==> config.mk <==
export PLATFORM = asap7
export DESIGN_NAME = clause_vote_accum
export DESIGN_NICKNAME = d
export VERILOG_FILES = /design/src/rtl/clause_vote_accum.sv
export SDC_FILE = /design/constraint.sdc
export NUM_CORES = 1
export LEC_CHECK = 0
export BUFFER_PORTS_ARGS = -buffer_cell BUFx4_ASAP7_75t_R
export CAP_MARGIN = 10
export CORE_ASPECT_RATIO = 1.75
export CORE_MARGIN = 1
export CORE_UTILIZATION = 50
export CORNER = TC
export DETAILED_ROUTE_END_ITERATION = 6
export PLACE_DENSITY = 0.75
export SYNTH_ARGS = -nofsm -noshare
export SYNTH_HDL_FRONTEND = slang
export SYNTH_SLANG_ARGS = --single-unit
==> constraint.sdc <==
# times in ps, capacitances in fF
create_clock -name clk -period 1120 [get_ports clk]
set_input_delay 56 -clock clk [delete_from_list [all_inputs] [get_ports clk]]
set_output_delay 56 -clock clk [all_outputs]
set_load 1 [all_outputs]
==> src/rtl/clause_vote_accum.sv <==
// Purpose : checks chunked TA-include/literal beats per clause, ANDs the chunk results
//           into one clause bit, and adds polarity-signed votes into a clamped class sum.
// Latency : clause_out_valid is high 1 cycle after a clause's last beat. class_sum and
//           result_valid are visible 1 cycle after the last beat of the last clause.
// Backpr. : stop_flag holds the upstream counter outside ACCUM. The result is held in
//           DONE until result_valid && result_ready. Out-of-order beats are dropped and
//           set the sticky seq_err.
//
// Ports:
//   clk, rst_flag_n             clock, asynchronous active-low reset
//   start                       one-cycle pulse; clears all pass state and enters ACCUM
//   valid_in, clause_idx,       input beat: position in the pass, plus the TA include
//   chunk_idx, ta_chunk,          bits and the literal bits for that chunk
//   lit_chunk
//   stop_flag                   hold request to the counter (1 outside ACCUM)
//   clause_out_valid/_out/_idx  per-clause result strobe, clause bit and clause index
//   class_sum, result_valid,    clamped signed sum, with a valid/ready handshake
//   result_ready
//   busy                        high while in ACCUM
//   seq_err                     sticky flag for an out-of-order beat

module clause_vote_accum #(
  parameter int CLAUSES     = 2000,
  parameter int LA_CHUNKS   = 49,
  parameter int CHUNK_WIDTH = 32,
  parameter int SUM_WIDTH   = 16,
  parameter int THRESHOLD   = 100
) (
  input  logic                        clk,
  input  logic                        rst_flag_n,
  input  logic                        start,
  input  logic                        valid_in,
  input  logic [16:0]                 clause_idx,
  input  logic [16:0]                 chunk_idx,
  input  logic [CHUNK_WIDTH-1:0]      ta_chunk,
  input  logic [CHUNK_WIDTH-1:0]      lit_chunk,
  output logic                        stop_flag,
  output logic                        clause_out_valid,
  output logic                        clause_out,
  output logic [16:0]                 clause_out_idx,
  output logic signed [SUM_WIDTH-1:0] class_sum,
  output logic                        result_valid,
  input  logic                        result_ready,
  output logic                        busy,
  output logic                        seq_err
);

  typedef enum logic [1:0] {
    S_IDLE  = 2'd0,
    S_ACCUM = 2'd1,
    S_DONE  = 2'd2
  } state_t;

  localparam logic [16:0] LAST_CLAUSE = 17'(CLAUSES - 1);
  localparam logic [16:0] LAST_CHUNK  = 17'(LA_CHUNKS - 1);

  localparam logic signed [SUM_WIDTH-1:0] ONE   = SUM_WIDTH'(1);
  localparam logic signed [SUM_WIDTH-1:0] T_POS = SUM_WIDTH'(THRESHOLD);
  localparam logic signed [SUM_WIDTH-1:0] T_NEG = -T_POS;

  // ---------------------------------------------------------------------------
  // State
  // ---------------------------------------------------------------------------
  state_t state_q, state_d;

  logic [16:0]                 exp_clause_q, exp_clause_d;
  logic [16:0]                 exp_chunk_q,  exp_chunk_d;
  logic                        acc_and_q,    acc_and_d;
  logic                        any_inc_q,    any_inc_d;
  logic signed [SUM_WIDTH-1:0] acc_q,        acc_d;
  logic signed [SUM_WIDTH-1:0] class_sum_q,  class_sum_d;
  logic                        clause_out_valid_q, clause_out_valid_d;
  logic                        clause_out_q,       clause_out_d;
  logic [16:0]                 clause_out_idx_q,   clause_out_idx_d;
  logic                        seq_err_q,          seq_err_d;

  // ---------------------------------------------------------------------------
  // Beat qualification
  // ---------------------------------------------------------------------------
  // start takes priority over any beat arriving in the same cycle. That beat
  // belongs to the pass being abandoned, so it is neither accepted nor flagged.
  logic beat_vld;
  logic in_order;
  logic beat_acc;
  logic beat_bad;
  logic last_chunk;
  logic last_clause;
  logic pass_done;

  always_comb begin
    beat_vld    = (state_q == S_ACCUM) && valid_in && !start;
    in_order    = (clause_idx == exp_clause_q) && (chunk_idx == exp_chunk_q);
    beat_acc    = beat_vld && in_order;
    beat_bad    = beat_vld && !in_order;
    last_chunk  = (exp_chunk_q == LAST_CHUNK);
    last_clause = (exp_clause_q == LAST_CLAUSE);
    pass_done   = beat_acc && last_chunk && last_clause;
  end

  // ---------------------------------------------------------------------------
  // Clause evaluation and voting
  // ---------------------------------------------------------------------------
  // A chunk is satisfied when every included TA sees a 1 literal. A clause
  // also needs at least one include; an empty clause must not vote.
  logic                        chunk_ok;
  logic                        and_upd;
  logic                        inc_upd;
  logic                        clause_bit;
  logic signed [SUM_WIDTH-1:0] vote;
  logic signed [SUM_WIDTH-1:0] acc_next;
  logic signed [SUM_WIDTH-1:0] acc_clamped;

  always_comb begin
    chunk_ok   = &(~ta_chunk | lit_chunk);
    and_upd    = acc_and_q & chunk_ok;
    inc_upd    = any_inc_q | (|ta_chunk);
    clause_bit = and_upd & inc_upd;

    // Even clauses vote for the class and odd clauses vote against it.
    vote = '0;
    if (clause_bit) begin
      vote = exp_clause_q[0] ? -ONE : ONE;
    end
    acc_next = acc_q + vote;

    // The clamp is applied only to the reported sum. The running
    // accumulator stays exact, so intermediate excursions beyond +/-T
    // still cancel correctly.
    if (acc_next > T_POS) begin
      acc_clamped = T_POS;
    end else if (acc_next < T_NEG) begin
      acc_clamped = T_NEG;
    end else begin
      acc_clamped = acc_next;
    end
  end

  // ---------------------------------------------------------------------------
  // FSM: state register
  // ---------------------------------------------------------------------------
  always_ff @(posedge clk or negedge rst_flag_n) begin
    if (!rst_flag_n) begin
      state_q <= S_IDLE;
    end else begin
      state_q <= state_d;
    end
  end

  // ---------------------------------------------------------------------------
  // FSM: next state
  // ---------------------------------------------------------------------------
  // In DONE, start wins over a simultaneous accept, so the pending result is dropped.
  always_comb begin
    state_d = state_q;
    if (start) begin
      state_d = S_ACCUM;
    end else begin
      unique case (state_q)
        S_IDLE:  state_d = S_IDLE;
        S_ACCUM: if (pass_done) state_d = S_DONE;
        S_DONE:  if (result_ready) state_d = S_IDLE;
        default: state_d = S_IDLE;
      endcase
    end
  end

  // ---------------------------------------------------------------------------
  // FSM: outputs
  // ---------------------------------------------------------------------------
  // All of these decode the state register, so they are glitch-free and
  // return to their reset values as soon as rst_flag_n falls.
  always_comb begin
    busy         = (state_q == S_ACCUM);
    stop_flag    = (state_q != S_ACCUM);
    result_valid = (state_q == S_DONE);
  end

  // ---------------------------------------------------------------------------
  // Datapath next-state
  // ---------------------------------------------------------------------------
  always_comb begin
    exp_clause_d       = exp_clause_q;
    exp_chunk_d        = exp_chunk_q;
    acc_and_d          = acc_and_q;
    any_inc_d          = any_inc_q;
    acc_d              = acc_q;
    class_sum_d        = class_sum_q;
    clause_out_valid_d = 1'b0;
    clause_out_d       = clause_out_q;
    clause_out_idx_d   = clause_out_idx_q;
    seq_err_d          = seq_err_q;

    if (start) begin
      exp_clause_d     = '0;
      exp_chunk_d      = '0;
      acc_and_d        = 1'b1;
      any_inc_d        = 1'b0;
      acc_d            = '0;
      class_sum_d      = '0;
      clause_out_d     = 1'b0;
      clause_out_idx_d = '0;
      seq_err_d        = 1'b0;
    end else begin
      // A dropped beat leaves the expected position untouched, so the
      // stream can recover once the in-order beat arrives.
      if (beat_bad) begin
        seq_err_d = 1'b1;
      end

      if (beat_acc) begin
        if (last_chunk) begin
          clause_out_valid_d = 1'b1;
          clause_out_d       = clause_bit;
          clause_out_idx_d   = exp_clause_q;
          acc_d              = acc_next;
          acc_and_d          = 1'b1;
          any_inc_d          = 1'b0;
          exp_chunk_d        = '0;
          exp_clause_d       = exp_clause_q + 17'd1;
          if (last_clause) begin
            class_sum_d = acc_clamped;
          end
        end else begin
          acc_and_d   = and_upd;
          any_inc_d   = inc_upd;
          exp_chunk_d = exp_chunk_q + 17'd1;
        end
      end
    end
  end

  // ---------------------------------------------------------------------------
  // Datapath registers
  // ---------------------------------------------------------------------------
  always_ff @(posedge clk or negedge rst_flag_n) begin
    if (!rst_flag_n) begin
      exp_clause_q       <= '0;
      exp_chunk_q        <= '0;
      acc_and_q          <= 1'b1;
      any_inc_q          <= 1'b0;
      acc_q              <= '0;
      class_sum_q        <= '0;
      clause_out_valid_q <= 1'b0;
      clause_out_q       <= 1'b0;
      clause_out_idx_q   <= '0;
      seq_err_q          <= 1'b0;
    end else begin
      exp_clause_q       <= exp_clause_d;
      exp_chunk_q        <= exp_chunk_d;
      acc_and_q          <= acc_and_d;
      any_inc_q          <= any_inc_d;
      acc_q              <= acc_d;
      class_sum_q        <= class_sum_d;
      clause_out_valid_q <= clause_out_valid_d;
      clause_out_q       <= clause_out_d;
      clause_out_idx_q   <= clause_out_idx_d;
      seq_err_q          <= seq_err_d;
    end
  end

  always_comb begin
    clause_out_valid = clause_out_valid_q;
    clause_out       = clause_out_q;
    clause_out_idx   = clause_out_idx_q;
    class_sum        = class_sum_q;
    seq_err          = seq_err_q;
  end

endmodule

==> results of run 1 <==
-- registers in the layout, indices dropped and copies added, names as in the netlist --
signal	flops
acc_and_q	1
state_q	2
clause_out_valid	1
exp_clause_q	17
clause_out	1
clause_out_idx	17
seq_err	1
any_inc_q	1
acc_q	16
exp_chunk_q	17
class_sum	8
-- placed cells by master (no fill, tap or decap), types with 20 or more instances in the layout --
cell type / n
OR4x1: 30
BUFx4: 150
INVx1: 99
AND2x2: 20
NOR2x1: 23
XNOR2x2: 48
AO22x1: 24
AO21x1: 35
OAI21x1: 33
TIEHIx1: 82
NAND2x1: 21
OR3x1: 54
AND3x1: 31
DFFASRHQNx1: 82
-- layout make-up --
type | count | area [um^2] | area share
Clock buffer | 10 | 1.12 | 0.0102
Clock inverter | 6 | 0.889 | 0.00807
Inverter | 101 | 4.45 | 0.0403
Multi-Input combinational cell | 449 | 50.7 | 0.460
Sequential cell | 82 | 31.1 | 0.282
Tap cell | 130 | 3.79 | 0.0344
Tie cell | 82 | 3.59 | 0.0325
Timing Repair Buffer | 143 | 14.6 | 0.132
-- kinds of logic (layout without fill, tap and decap cells) --
| logic type | after synthesis | in the layout | share of synthesized area |
|---|---|---|---|
| flip-flops | 82 | 82 | 0.346 |
| XOR/XNOR | 56 | 56 | 0.100 |
| adder cells (fa/ha/maj) | 1 | 1 | 0.00227 |
| other | 1 | 82 | 0.000487 |
| AO/OA/AOI/OAI | 150 | 150 | 0.205 |
| AND/OR/NAND/NOR | 242 | 242 | 0.256 |
| buffers and inverters | 149 | 260 | 0.0895 |
-- synthesized netlist by cell type, types with 11 or more instances --
master	n	share of area
INVx1	99	0.048
NOR2x1	23	0.022
OAI21x1	33	0.043
OA21x2	11	0.012
XNOR2x2	48	0.086
AOI22x1	12	0.019
AO21x1	35	0.034
DFFASRHQNx1	82	0.35
OR2x2	19	0.018
AO22x1	24	0.035
AND3x1	31	0.030
BUFx2	45	0.036
OR3x1	54	0.053
AND4x1	15	0.017
AND5x1	13	0.017
AND2x2	20	0.019
NAND2x1	21	0.020
OR4x1	30	0.034
-- stage by stage --
step           hold slack [ps]  cell area (um^2)
5_1_grt                   11.3               110
3_3_place_gp              57.6               108
4_1_cts                   13.5               110
6_report                  16.3               110
2_1_floorplan             29.3              93.4
3_5_place_dp              57.9               108
-- worst max-delay path: stages, from the launching register on --
cell	delay, ps
DFFASRHQNx1	72
AO21x1	34
OR3x1	30
OR4x1	59
OR3x1	71
INVx2	59
FAx1	70
OR4x1	61
OR4x1	44
NOR2x1	15
AND3x1	29
AO21x1	18
XNOR2x2	39
OR3x1	34
OR4x1	45
NAND2x1	21
AO31x2	24
-- routing by layer --
metal,GRT usage,share of wire,vias to the layer above
M1,-,-,2656
M2,0.203,0.27,3883
M3,0.282,0.58,592
M4,0.0426,0.11,91
M5,0.0400,0.044,0
M6,0,0,0
M7,0,0,-
-- how the worst max path moves through the flow --
stage	start	end	depth (start not counted)
floorplan	lit_chunk[3]	class_sum[0]$_DFFE_PN0P_	20
global placement	lit_chunk[3]	class_sum[0]$_DFFE_PN0P_	18
detailed placement	lit_chunk[3]	class_sum[0]$_DFFE_PN0P_	18
CTS	acc_and_q$_DFFE_PN1P_	class_sum[0]$_DFFE_PN0P_	16
global route	acc_and_q$_DFFE_PN1P_	class_sum[0]$_DFFE_PN0P_	16
finish	acc_and_q$_DFFE_PN1P_	class_sum[0]$_DFFE_PN0P_	16
-- report_power, final --
part | internal [mW] | switching (mW) | leakage (nW)
logic | 0.0131 | 0.0125 | 77.4
registers | 0.0470 | 0.0000285 | 11.6
clock network | 0.0221 | 0.0362 | 2.27
==> metrics.md, run 1 <==
| Metric | Value |
|---|---|
| Status | finished clean |
| CP Data Arrival Time | roughly 800 ps |
| Most common flop cell mapped by yosys | DFFASRHQNx1 |
| Finished Core Util | 0.622 |
| H-tree depth | 3 |
| Final Skew | roughly 6.3 ps |
| N_diodes | 0 |
| Die span in y | ~20 um |
| Vias per Instance | a little over 7 |
| Root Buffer | BUFx4 |
| Fill cells | 991 |
| RSZ-0062 raised after global routing | no |
| Reg2Reg Setup Slack | ~370 ps |
| Avg WL per Cell | 2.32 um |
| Share of the yosys chip area belonging to registers | 0.346 |
| Initial Util | 0.507 |
| Hold EP | state_q[1]$_DFFE_PN0P_ |
| Crit share post-route | 0.672 |
| DR vias | 7,222 |
| Number of gates resized after CTS | 0 |
| Min-Delay Path Depth | 3 |
| Final Hold Vio Count | 0 |
| Worst Min Path Start | result_ready |
| Drt pass-1 iters | 4 |
| Yosys warning total | 1 |
| Layout Cells excl Fill | between 1,000 and 1,500 |
| FMAX | 1.33 GHz |
| Ports | 142 |
| Maximum clock path buffer count | 2 |
| PortBufs | 141 |
| First-pass GRT wire length | between 3000 and 4000 um |
| R2r worst-path depth | 16 |
| Dpl cells | 987 |
| Worst R2R End | class_sum[0]$_DFFE_PN0P_ |
| Drt first-iter violations | 162 |
| Seq cells post-synth | 82 |
| Worst Hold Class | primary input to register |
| Clock Latency Late Sink | ~70 ps |
| M4 wire len | 250 um |
| Distinct cell type count after synthesis | 42 |
| Tot GR Track Use | 0.118 |
| DIE AREA | 240 um^2 |
| Final Setup Violations | 0 |
| Final max-slew violation count | 0 |
| Worst-Margin Slew | around 220 ps |
| Post-Syn Area | 89.9 um^2 |
| Wire length on M3 | 1340 um |
| Num CTS Buffers | 9 |
| CTS tree | built |
| Vias in the first global route | 6,838 |
| Startpoint Class | register |
| Ratio of cells with drive above 1 in the final layout | 0.321 |
| Die width | 12.1 um |
| CP Capture Type | register |
| Core region area | 177 um^2 |
| Fin crit period | 753 ps |
| Critical path data required time | around 1200 ps |
| Power Density | 1190 nW/um^2 |
| Relative slew slack | 0.312 |
| Syn Area/Cell | 0.132 um^2 |
| Max capacitance violation total | 0 |
| Fin nets | 972 |
| DRC viols | 0 |
| Gpl congestion | 0.616 |
| Leak pwr | 91.3 nW |
| GR Overflow Total | 0 |
| Overall power | 0.131 mW |
| Syn-to-layout area delta | 22.6% |
| Remaining antenna violation count | 0 |
| Dpl hpwl | 1880 um |
| Setup TNS | 0 ps |
| FFs w/ async S/R, synth | 1.00 |
| Cell Rows | 65 |
| Mapped Cells | 681 |
| Worst setup margin | 367 ps |
| Largest net degree at the start of global routing | 83 |
| Hold buffers post-CTS | 0 |
| M2 wire length | approximately 630 um |
| CP Class | register to register |
| R2r startpoint | acc_and_q$_DFFE_PN1P_ |
| CTS sink cnt | 82 |
| Worst-path clk slew | between 20 and 30 ps |
| Crit Path Max Fanout | 17 |
| Pre-CTS WS | 357 ps |
| Max IR drop VDD | 0.000819 V |
| Total wire length | 2330 um |
| Buffer count from post-CTS setup fixing | 0 |
(Power assumes the default switching activity.)
==> run 2, diff against run 1 <==
- ABC_AREA: default -> 1
- PLACE_DENSITY: 0.75 -> 0.74
- clock period: 1120 -> 750 ps (I/O delays scaled with it)
==> run 2 against run 1 <==
Clock skew down 1.5 ps. Global-route usage down 0.56 points. Combinational power up 110%. Critical path depth down 1. Maximum frequency is 28% higher. Critical endpoint is now exp_clause_q[16]$_DFFE_PN0P_.
==> metrics.md, run 2 <==
| Metric | Value |
|---|---|
| Final Skew | 4.76 ps (was 6.28 ps) |
| Layout Cells excl Fill | 1,172 (was 1,003) |
| Initial Util | 0.510 (was 0.507) |
| Status | finished clean (unchanged) |
| Commonest non-fill, non-tap cell in the layout | INVx1 (was BUFx4) |
| Final max-slew violation count | 0 (unchanged) |
| Largest net degree at the start of global routing | 83 (unchanged) |
| Startpoint Class | register (unchanged) |
| Syn Area/Cell | 0.124 um^2 (was 0.132 um^2) |
| Dpl cells | 1,155 (was 987) |
| CP Capture Type | register (unchanged) |
| Fin crit period | 588 ps (was 753 ps) |
| Vias per Instance | 6.53 (was 7.20) |
| Leak pwr | 95.4 nW (was 91.3 nW) |
| Die width | 12.8 um (was 12.1 um) |
| RSZ-0062 raised after global routing | no (unchanged) |
| Critical path data required time | 798 ps (was 1170 ps) |
| Max IR drop VDD | 0.000769 V (was 0.000819 V) |
| Worst-Margin Slew | 237 ps (was 220 ps) |
| Power Density | 1730 nW/um^2 (was 1190 nW/um^2) |
| Remaining antenna violation count | 0 (unchanged) |
| Num CTS Buffers | 9 (unchanged) |
| DRC viols | 0 (unchanged) |
| Wire length on M3 | 1440 um (was 1340 um) |
| Commonest non-fill, non-tap cells in the layout | 155 x INVx1, 150 x BUFx4, 89 x NAND2x1 (was 150 x BUFx4, 99 x INVx1, 82 x DFFASRHQNx1, 82 x TIEHIx1, 54 x OR3x1) |
| H-tree depth | 3 (unchanged) |
| Syn-to-layout area delta | 21.3% (was 22.6%) |
| Yosys top cell area share | 0.305 (was 0.346) |
| GR Overflow Total | 0 (unchanged) |
| N_diodes | 0 (unchanged) |
| M4 wire len | 156 um (was 250 um) |
| Drt pass-1 iters | 3 (was 4) |
| Root Buffer | BUFx4 (unchanged) |
| Setup TNS | 0 ps (unchanged) |
| FFs w/ async S/R, synth | 1.00 (unchanged) |
| Fin nets | 1,133 (was 972) |
| Dpl hpwl | 2050 um (was 1880 um) |
| Multi-input gate area | 60.7 um^2 (was 50.7 um^2) |
| Crit Path Max Fanout | 31 (was 17) |
| Distinct cell type count after synthesis | 42 (unchanged) |
| Mapped Cells | 822 (was 681) |
| Clock Latency Late Sink | 65 ps (was 69 ps) |
| Synth cell count leaders | 155 x INVx1, 89 x NAND2x1, 82 x DFFASRHQNx1, 82 x NOR2x1, 41 x OAI21x1 (was 99 x INVx1, 82 x DFFASRHQNx1, 54 x OR3x1, 48 x XNOR2x2, 45 x BUFx2) |
| DR vias | 7,650 (was 7,222) |
| First-pass GRT wire length | 3790 um (was 3560 um) |
| Avg WL per Cell | 2.06 um (was 2.32 um) |
| Die span in y | 20.9 um (was 19.7 um) |
| Share of the yosys chip area belonging to registers | 0.305 (was 0.346) |
| Seq cells post-synth | 82 (unchanged) |
| Ratio of cells with drive above 1 in the final layout | 0.279 (was 0.321) |
| Ports | 142 (unchanged) |
| CP Data Arrival Time | 636 ps (was 802 ps) |
| Cell Rows | 69 (was 65) |
| CP Class | register to register (unchanged) |
| Drt first-iter violations | 133 (was 162) |
| Gpl congestion | 0.557 (was 0.616) |
| CTS sink cnt | 82 (unchanged) |
| Relative slew slack | 0.260 (was 0.312) |
| WHS | 8.36 ps (was 16.3 ps) |
| Post-Syn Area | 102 um^2 (was 89.9 um^2) |
| Final Hold Vio Count | 0 (unchanged) |
| Dominant cell type by area after synthesis | DFFASRHQNx1 (unchanged) |
| Tot GR Track Use | 0.112 (was 0.118) |
| Worst-path clk slew | 26 ps (was 30 ps) |
| Count leader, synth | INVx1 (unchanged) |
| Vias in the first global route | 7,578 (was 6,838) |
| CTS tree | built (unchanged) |
| PortBufs | 141 (unchanged) |
| Core region area | 200 um^2 (was 177 um^2) |
| Final Setup Violations | 0 (unchanged) |
| FMAX | 1.70 GHz (was 1.33 GHz) |
| Maximum clock path buffer count | 2 (unchanged) |
| Most common flop cell mapped by yosys | DFFASRHQNx1 (unchanged) |
| Overall power | 0.213 mW (was 0.131 mW) |
| Synth top area cells | DFFASRHQNx1 30%, NAND2x1 7.6%, NOR2x1 7.0% (was DFFASRHQNx1 35%, XNOR2x2 8.6%, OR3x1 5.3%) |
| DIE AREA | 267 um^2 (was 240 um^2) |
| Worst Hold Class | primary input to register (unchanged) |
| Yosys warning total | 1 (unchanged) |
| Fill cells | 1,182 (was 991) |
| M2 wire length | 680 um (was 634 um) |
| FF/Latch Area | 31.1 um^2 (unchanged) |
| Crit share post-route | 0.784 (was 0.672) |
| Max capacitance violation total | 0 (unchanged) |
| Total wire length | 2420 um (was 2330 um) |
[run 2: changes by cell type in the layout (fill, tap and decap cells not counted), sizes merged, moves of 11 or more]
cell	previous run	this run
AO22	24	4
AO21	35	24
OR4	30	7
NAND2	21	92
XNOR2	49	34
OR2	19	3
OR3	54	12
NOR2	24	90
XOR2	7	29
INV	106	174
NAND3	1	23
AO32	5	27
AOI21	6	23
[run 2: where the power goes]
part	internal (mW)	switching (mW)
logic	0.0258	0.0282
registers	0.0728	0.00118
clock network	0.0401	0.0452
[run 2: critical path, cell delays in order (launching register included)]
cell and delay, ps:
DFFASRHQNx1 114, XNOR2x2 55, OR4x1 35, OR5x1 41, NOR2x1 13, AND4x1 31, AND2x2 42, NOR2x1 16
BUFx3 41, INVx1 44, AND3x1 40, NAND2x1 21, NOR2x1 25, AO21x1 25, NAND2x1 10, NOR2x1 11
[run 2: cell type report]
cell class,count,area share
Clock buffer,13,0.0127
Tap cell,138,0.0325
Sequential cell,82,0.251
Clock inverter,3,0.00189
Inverter,171,0.0627
Timing Repair Buffer,146,0.120
Multi-Input combinational cell,537,0.490
Tie cell,82,0.0290
[run 2: routing by layer]
| layer | GRT usage | vias up |
|---|---|---|
| M1 | - | 2997 |
| M3 | 0.281 | 407 |
| M6 | 0 | 0 |
| M5 | 0.0407 | 4 |
| M4 | 0.0217 | 125 |
| M7 | 0 | - |
| M2 | 0.192 | 4117 |
[run 2: path summary, 6_finish.rpt]
check | cells after the start | start | slack [ps] | to
max | 15 | exp_clause_q[0]$_DFFE_PN0P_ | 162 | exp_clause_q[16]$_DFFE_PN0P_
min | 2 | start | 8 | seq_err$_DFFE_PN0P_
max reg2reg | 15 | exp_clause_q[0]$_DFFE_PN0P_ | 162 | exp_clause_q[16]$_DFFE_PN0P_
min reg2reg | 1 | seq_err$_DFFE_PN0P_ | 58 | seq_err$_DFFE_PN0P_
max in group asynchronous | 2 | rst_flag_n | 619 | acc_and_q$_DFFE_PN1P_
min in group asynchronous | 2 | rst_flag_n | 13 | state_q[0]$_DFFE_PN0P_
[run 2: kinds of logic (layout without fill, tap and decap cells)]
logic type	Yosys count	after routing	share of synthesized area
compound gates	158	158	0.182
xor+xnor	63	63	0.0992
fa+ha+maj	1	1	0.00200
buf+inv	202	333	0.100
flops	82	82	0.305
other cells	1	82	0.000429
simple gates	315	315	0.311
[run 2: repair_timing]
item                      4_1_cts  5_1_grt
gates resized for setup         0        0
hold endpoints to repair        0        4
setup buffers                   0        0
hold buffers                    0        1
[run 2: metrics by stage]
step | util | worst slack, ps | instance area, um^2
after floorplan | - | 240 | 106
after global placement | 0.609 | 175 | 122
after detailed placement | 0.609 | 167 | 122
after CTS | 0.618 | 164 | 124
after global routing | 0.618 | 140 | 124
final | 0.618 | 162 | 124
==> run 3, diff against run 2 <==
- PLACE_DENSITY: 0.74 -> 0.77
- clock period: 750 -> 510 ps (I/O delays scaled with it)
==> run 3 against run 2 <==
Clock skew down 0.085 ps. Clock-buffer cell count unchanged. Via count up 5.1%. Sequential share of layout area down 0.72 points. Maximum frequency up 18%. Worst hold slack worse by 2.5 ps.
==> metrics.md, run 3 (synthesis results as in run 2) <==
| Metric | Value |
|---|---|
| Dpl cells | 1,173 (was 1,155) |
| Die width | 12.8 um (unchanged) |
| CP Class | register to register (unchanged) |
| Placed cell area | 124 um^2 (was 122 um^2) |
| First-pass GRT wire length | 3780 um (was 3790 um) |
| Critical path cell sequence | NAND2x1, NOR2x1, NAND3x1, NOR2x2, NOR3x2, BUFx6f, XNOR2x2, BUFx3, NAND3x1, NOR2x1, NOR2x1, XOR2x2, INVx1, AOI21x1, NAND2x1, NOR3x2, OAI21x1, OAI21x1, NAND2x1 (was XNOR2x2, OR4x1, OR5x1, NOR2x1, AND4x1, AND2x2, NOR2x1, BUFx3, INVx1, AND3x1, NAND2x1, NOR2x1, AO21x1, NAND2x1, NOR2x1) |
| Vias in the first global route | 7,789 (was 7,578) |
| Maximum clock path buffer count | 2 (unchanged) |
| Largest net degree at the start of global routing | 83 (unchanged) |
| Final Skew | 4.68 ps (was 4.76 ps) |
| Layout Cells excl Fill | 1,207 (was 1,172) |
| CP Data Arrival Time | 545 ps (was 636 ps) |
| Internal power | 0.203 mW (was 0.139 mW) |
| CP max stage delay | 70 ps (was 114 ps) |
| Worst-Margin Slew | 266 ps (was 237 ps) |
| Dpl hpwl | 2050 um (about the same) |
| Startpoint Class | register (unchanged) |
| CP Capture Type | register (unchanged) |
| Root Buffer | BUFx4 (unchanged) |
| Final max-slew violation count | 0 (unchanged) |
| FMAX | 2.01 GHz (was 1.70 GHz) |
| Net switching fraction of the power | 0.355 (was 0.350) |
| Design area | 127 um^2 (was 124 um^2) |
| DR vias | 8,040 (was 7,650) |
| CP delay by family, top | simple AND/OR/NAND/NOR gates (unchanged) |
| CTS sink cnt | 82 (unchanged) |
| Num CTS Buffers | 9 (unchanged) |
| Drt first-iter violations | 171 (was 133) |
| Crit Path Max Fanout | 5 (was 31) |
| Vias per Instance | 6.66 (was 6.53) |
| Drt pass-1 iters | 4 (was 3) |
| Comb power frac | 0.255 (was 0.253) |
| Worst-path clk slew | 25 ps (was 26 ps) |
| PortBufs | 141 (unchanged) |
| Avg WL per Cell | 2.05 um (was 2.06 um) |
| Gpl congestion | 0.644 (was 0.557) |
| Final Hold Vio Count | 0 (unchanged) |
| Syn-to-layout area delta | 24.9% (was 21.3%) |
| RSZ-0062 raised after global routing | yes (was no) |
| Cell Rows | 69 (unchanged) |
| Die span in y | 20.9 um (unchanged) |
| Clock Latency Late Sink | 65 ps (about the same) |
| Commonest non-fill, non-tap cells in the layout | 153 x INVx1, 150 x BUFx4, 88 x NAND2x1 (was 155 x INVx1, 150 x BUFx4, 89 x NAND2x1) |
| Max IR drop VDD | 0.00129 V (was 0.000769 V) |
| CTS tree | built (unchanged) |
| Part of the power in registers | 0.345 (was 0.347) |
| H-tree depth | 3 (unchanged) |
| Tot GR Track Use | 0.112 (about the same) |
| Leak pwr | 104 nW (was 95.4 nW) |
| Switch Pwr | 0.112 mW (was 0.0746 mW) |
| Critical path data required time | 558 ps (was 798 ps) |
| Total wire length | 2470 um (was 2420 um) |
| Final Setup Violations | 0 (unchanged) |
| Max capacitance violation total | 0 (unchanged) |
| Fin nets | 1,168 (was 1,133) |
| DIE AREA | 267 um^2 (unchanged) |
| Relative slew slack | 0.167 (was 0.260) |
| Worst Hold Class | primary input to register (unchanged) |
| Initial Util | 0.510 (unchanged) |
| Ratio of cells with drive above 1 in the final layout | 0.307 (was 0.279) |
| Power Density | 2470 nW/um^2 (was 1730 nW/um^2) |
| Worst path slowest cell | DFFASRHQNx1 (unchanged) |
| Clk pwr share | 0.400 (about the same) |
| WHS | 5.89 ps (was 8.36 ps) |
| Remaining antenna violation count | 0 (unchanged) |
| Commonest non-fill, non-tap cell in the layout | INVx1 (unchanged) |
| Crit share post-route | 0.975 (was 0.784) |
| Ports | 142 (unchanged) |
| N_diodes | 0 (unchanged) |
| Worst path bufs/invs | 3 (was 2) |
| Fin crit period | 497 ps (was 588 ps) |
| Core region area | 200 um^2 (unchanged) |
| GR Overflow Total | 0 (unchanged) |
| DRC viols | 0 (unchanged) |
| Status | finished clean (unchanged) |
-- run 3: final timing paths --
| path | start | end | slack [ps] | cells after the start |
|---|---|---|---|---|
| max in group asynchronous | rst_flag_n | acc_and_q$_DFFE_PN1P_ | 365 | 3 |
| hold reg to reg | seq_err$_DFFE_PN0P_ | seq_err$_DFFE_PN0P_ | 60 | 1 |
| min in group asynchronous | rst_flag_n | state_q[0]$_DFFE_PN0P_ | 6 | 3 |
| setup / recovery | any_inc_q$_DFFE_PN0P_ | class_sum[2]$_DFFE_PN0P_ | 13 | 19 |
| setup reg to reg | any_inc_q$_DFFE_PN0P_ | class_sum[2]$_DFFE_PN0P_ | 13 | 19 |
| hold / removal | result_ready | state_q[1]$_DFFE_PN0P_ | 6 | 4 |
-- run 3: what timing repair did --
action | in CTS | in global routing
endpoints found under the setup margin | 2 | 7
resized for setup | 1 | 12
pin swaps | 1 | 22
hold buffers | 2 | 1
setup buffers | 0 | 14
cloned | 0 | 1
endpoints found under the hold margin | 14 | 1
-- run 3: layer usage --
metal	wire, um	GRT usage	vias to the layer above
M1	-	-	3067
M2	673	0.192	4340
M3	1430	0.271	490
M4	191	0.0213	139
M5	181	0.0519	4
M6	0	0	0
M7	0	0	-
-- run 3: tightest hold or removal path, cell delays in order --
cell    delay [ps]
BUFx4           19
INVx1            7
AND3x1          15
OA21x2          23
-- run 3: stage by stage --
step	setup slack [ps]	TNS (ps)	power, mW	utilization
CTS	3.31	0	0.315	0.627
global placement	-2.28	-2.28	0.192	0.617
detailed placement	-5.02	-7.27	0.192	0.617
floorplan	1.71	0	0.155	-
global route	-4.97	-16.5	0.324	0.636
finish	12.6	0	0.315	0.636
-- run 3: final cells by class --
cell class                 instances  area, um^2
clock buffer                      13        1.55
clock inverter                     3       0.248
fill                            1093        72.8
inverter                         171        7.79
multi-input combinational        537        60.9
sequential                        82        31.1
tap                              138        4.02
tie                               82        3.59
timing repair buffer             181        18.2
-- run 3: power groups by stage --
stage / Combinational, mW / Sequential, mW / Clock, mW
after floorplan: 0.0429 / 0.112 / 0
after global placement: 0.0794 / 0.112 / 0
after detailed placement: 0.0796 / 0.112 / 0
after CTS: 0.0800 / 0.109 / 0.126
after global routing: 0.0841 / 0.109 / 0.131
final: 0.0804 / 0.109 / 0.126
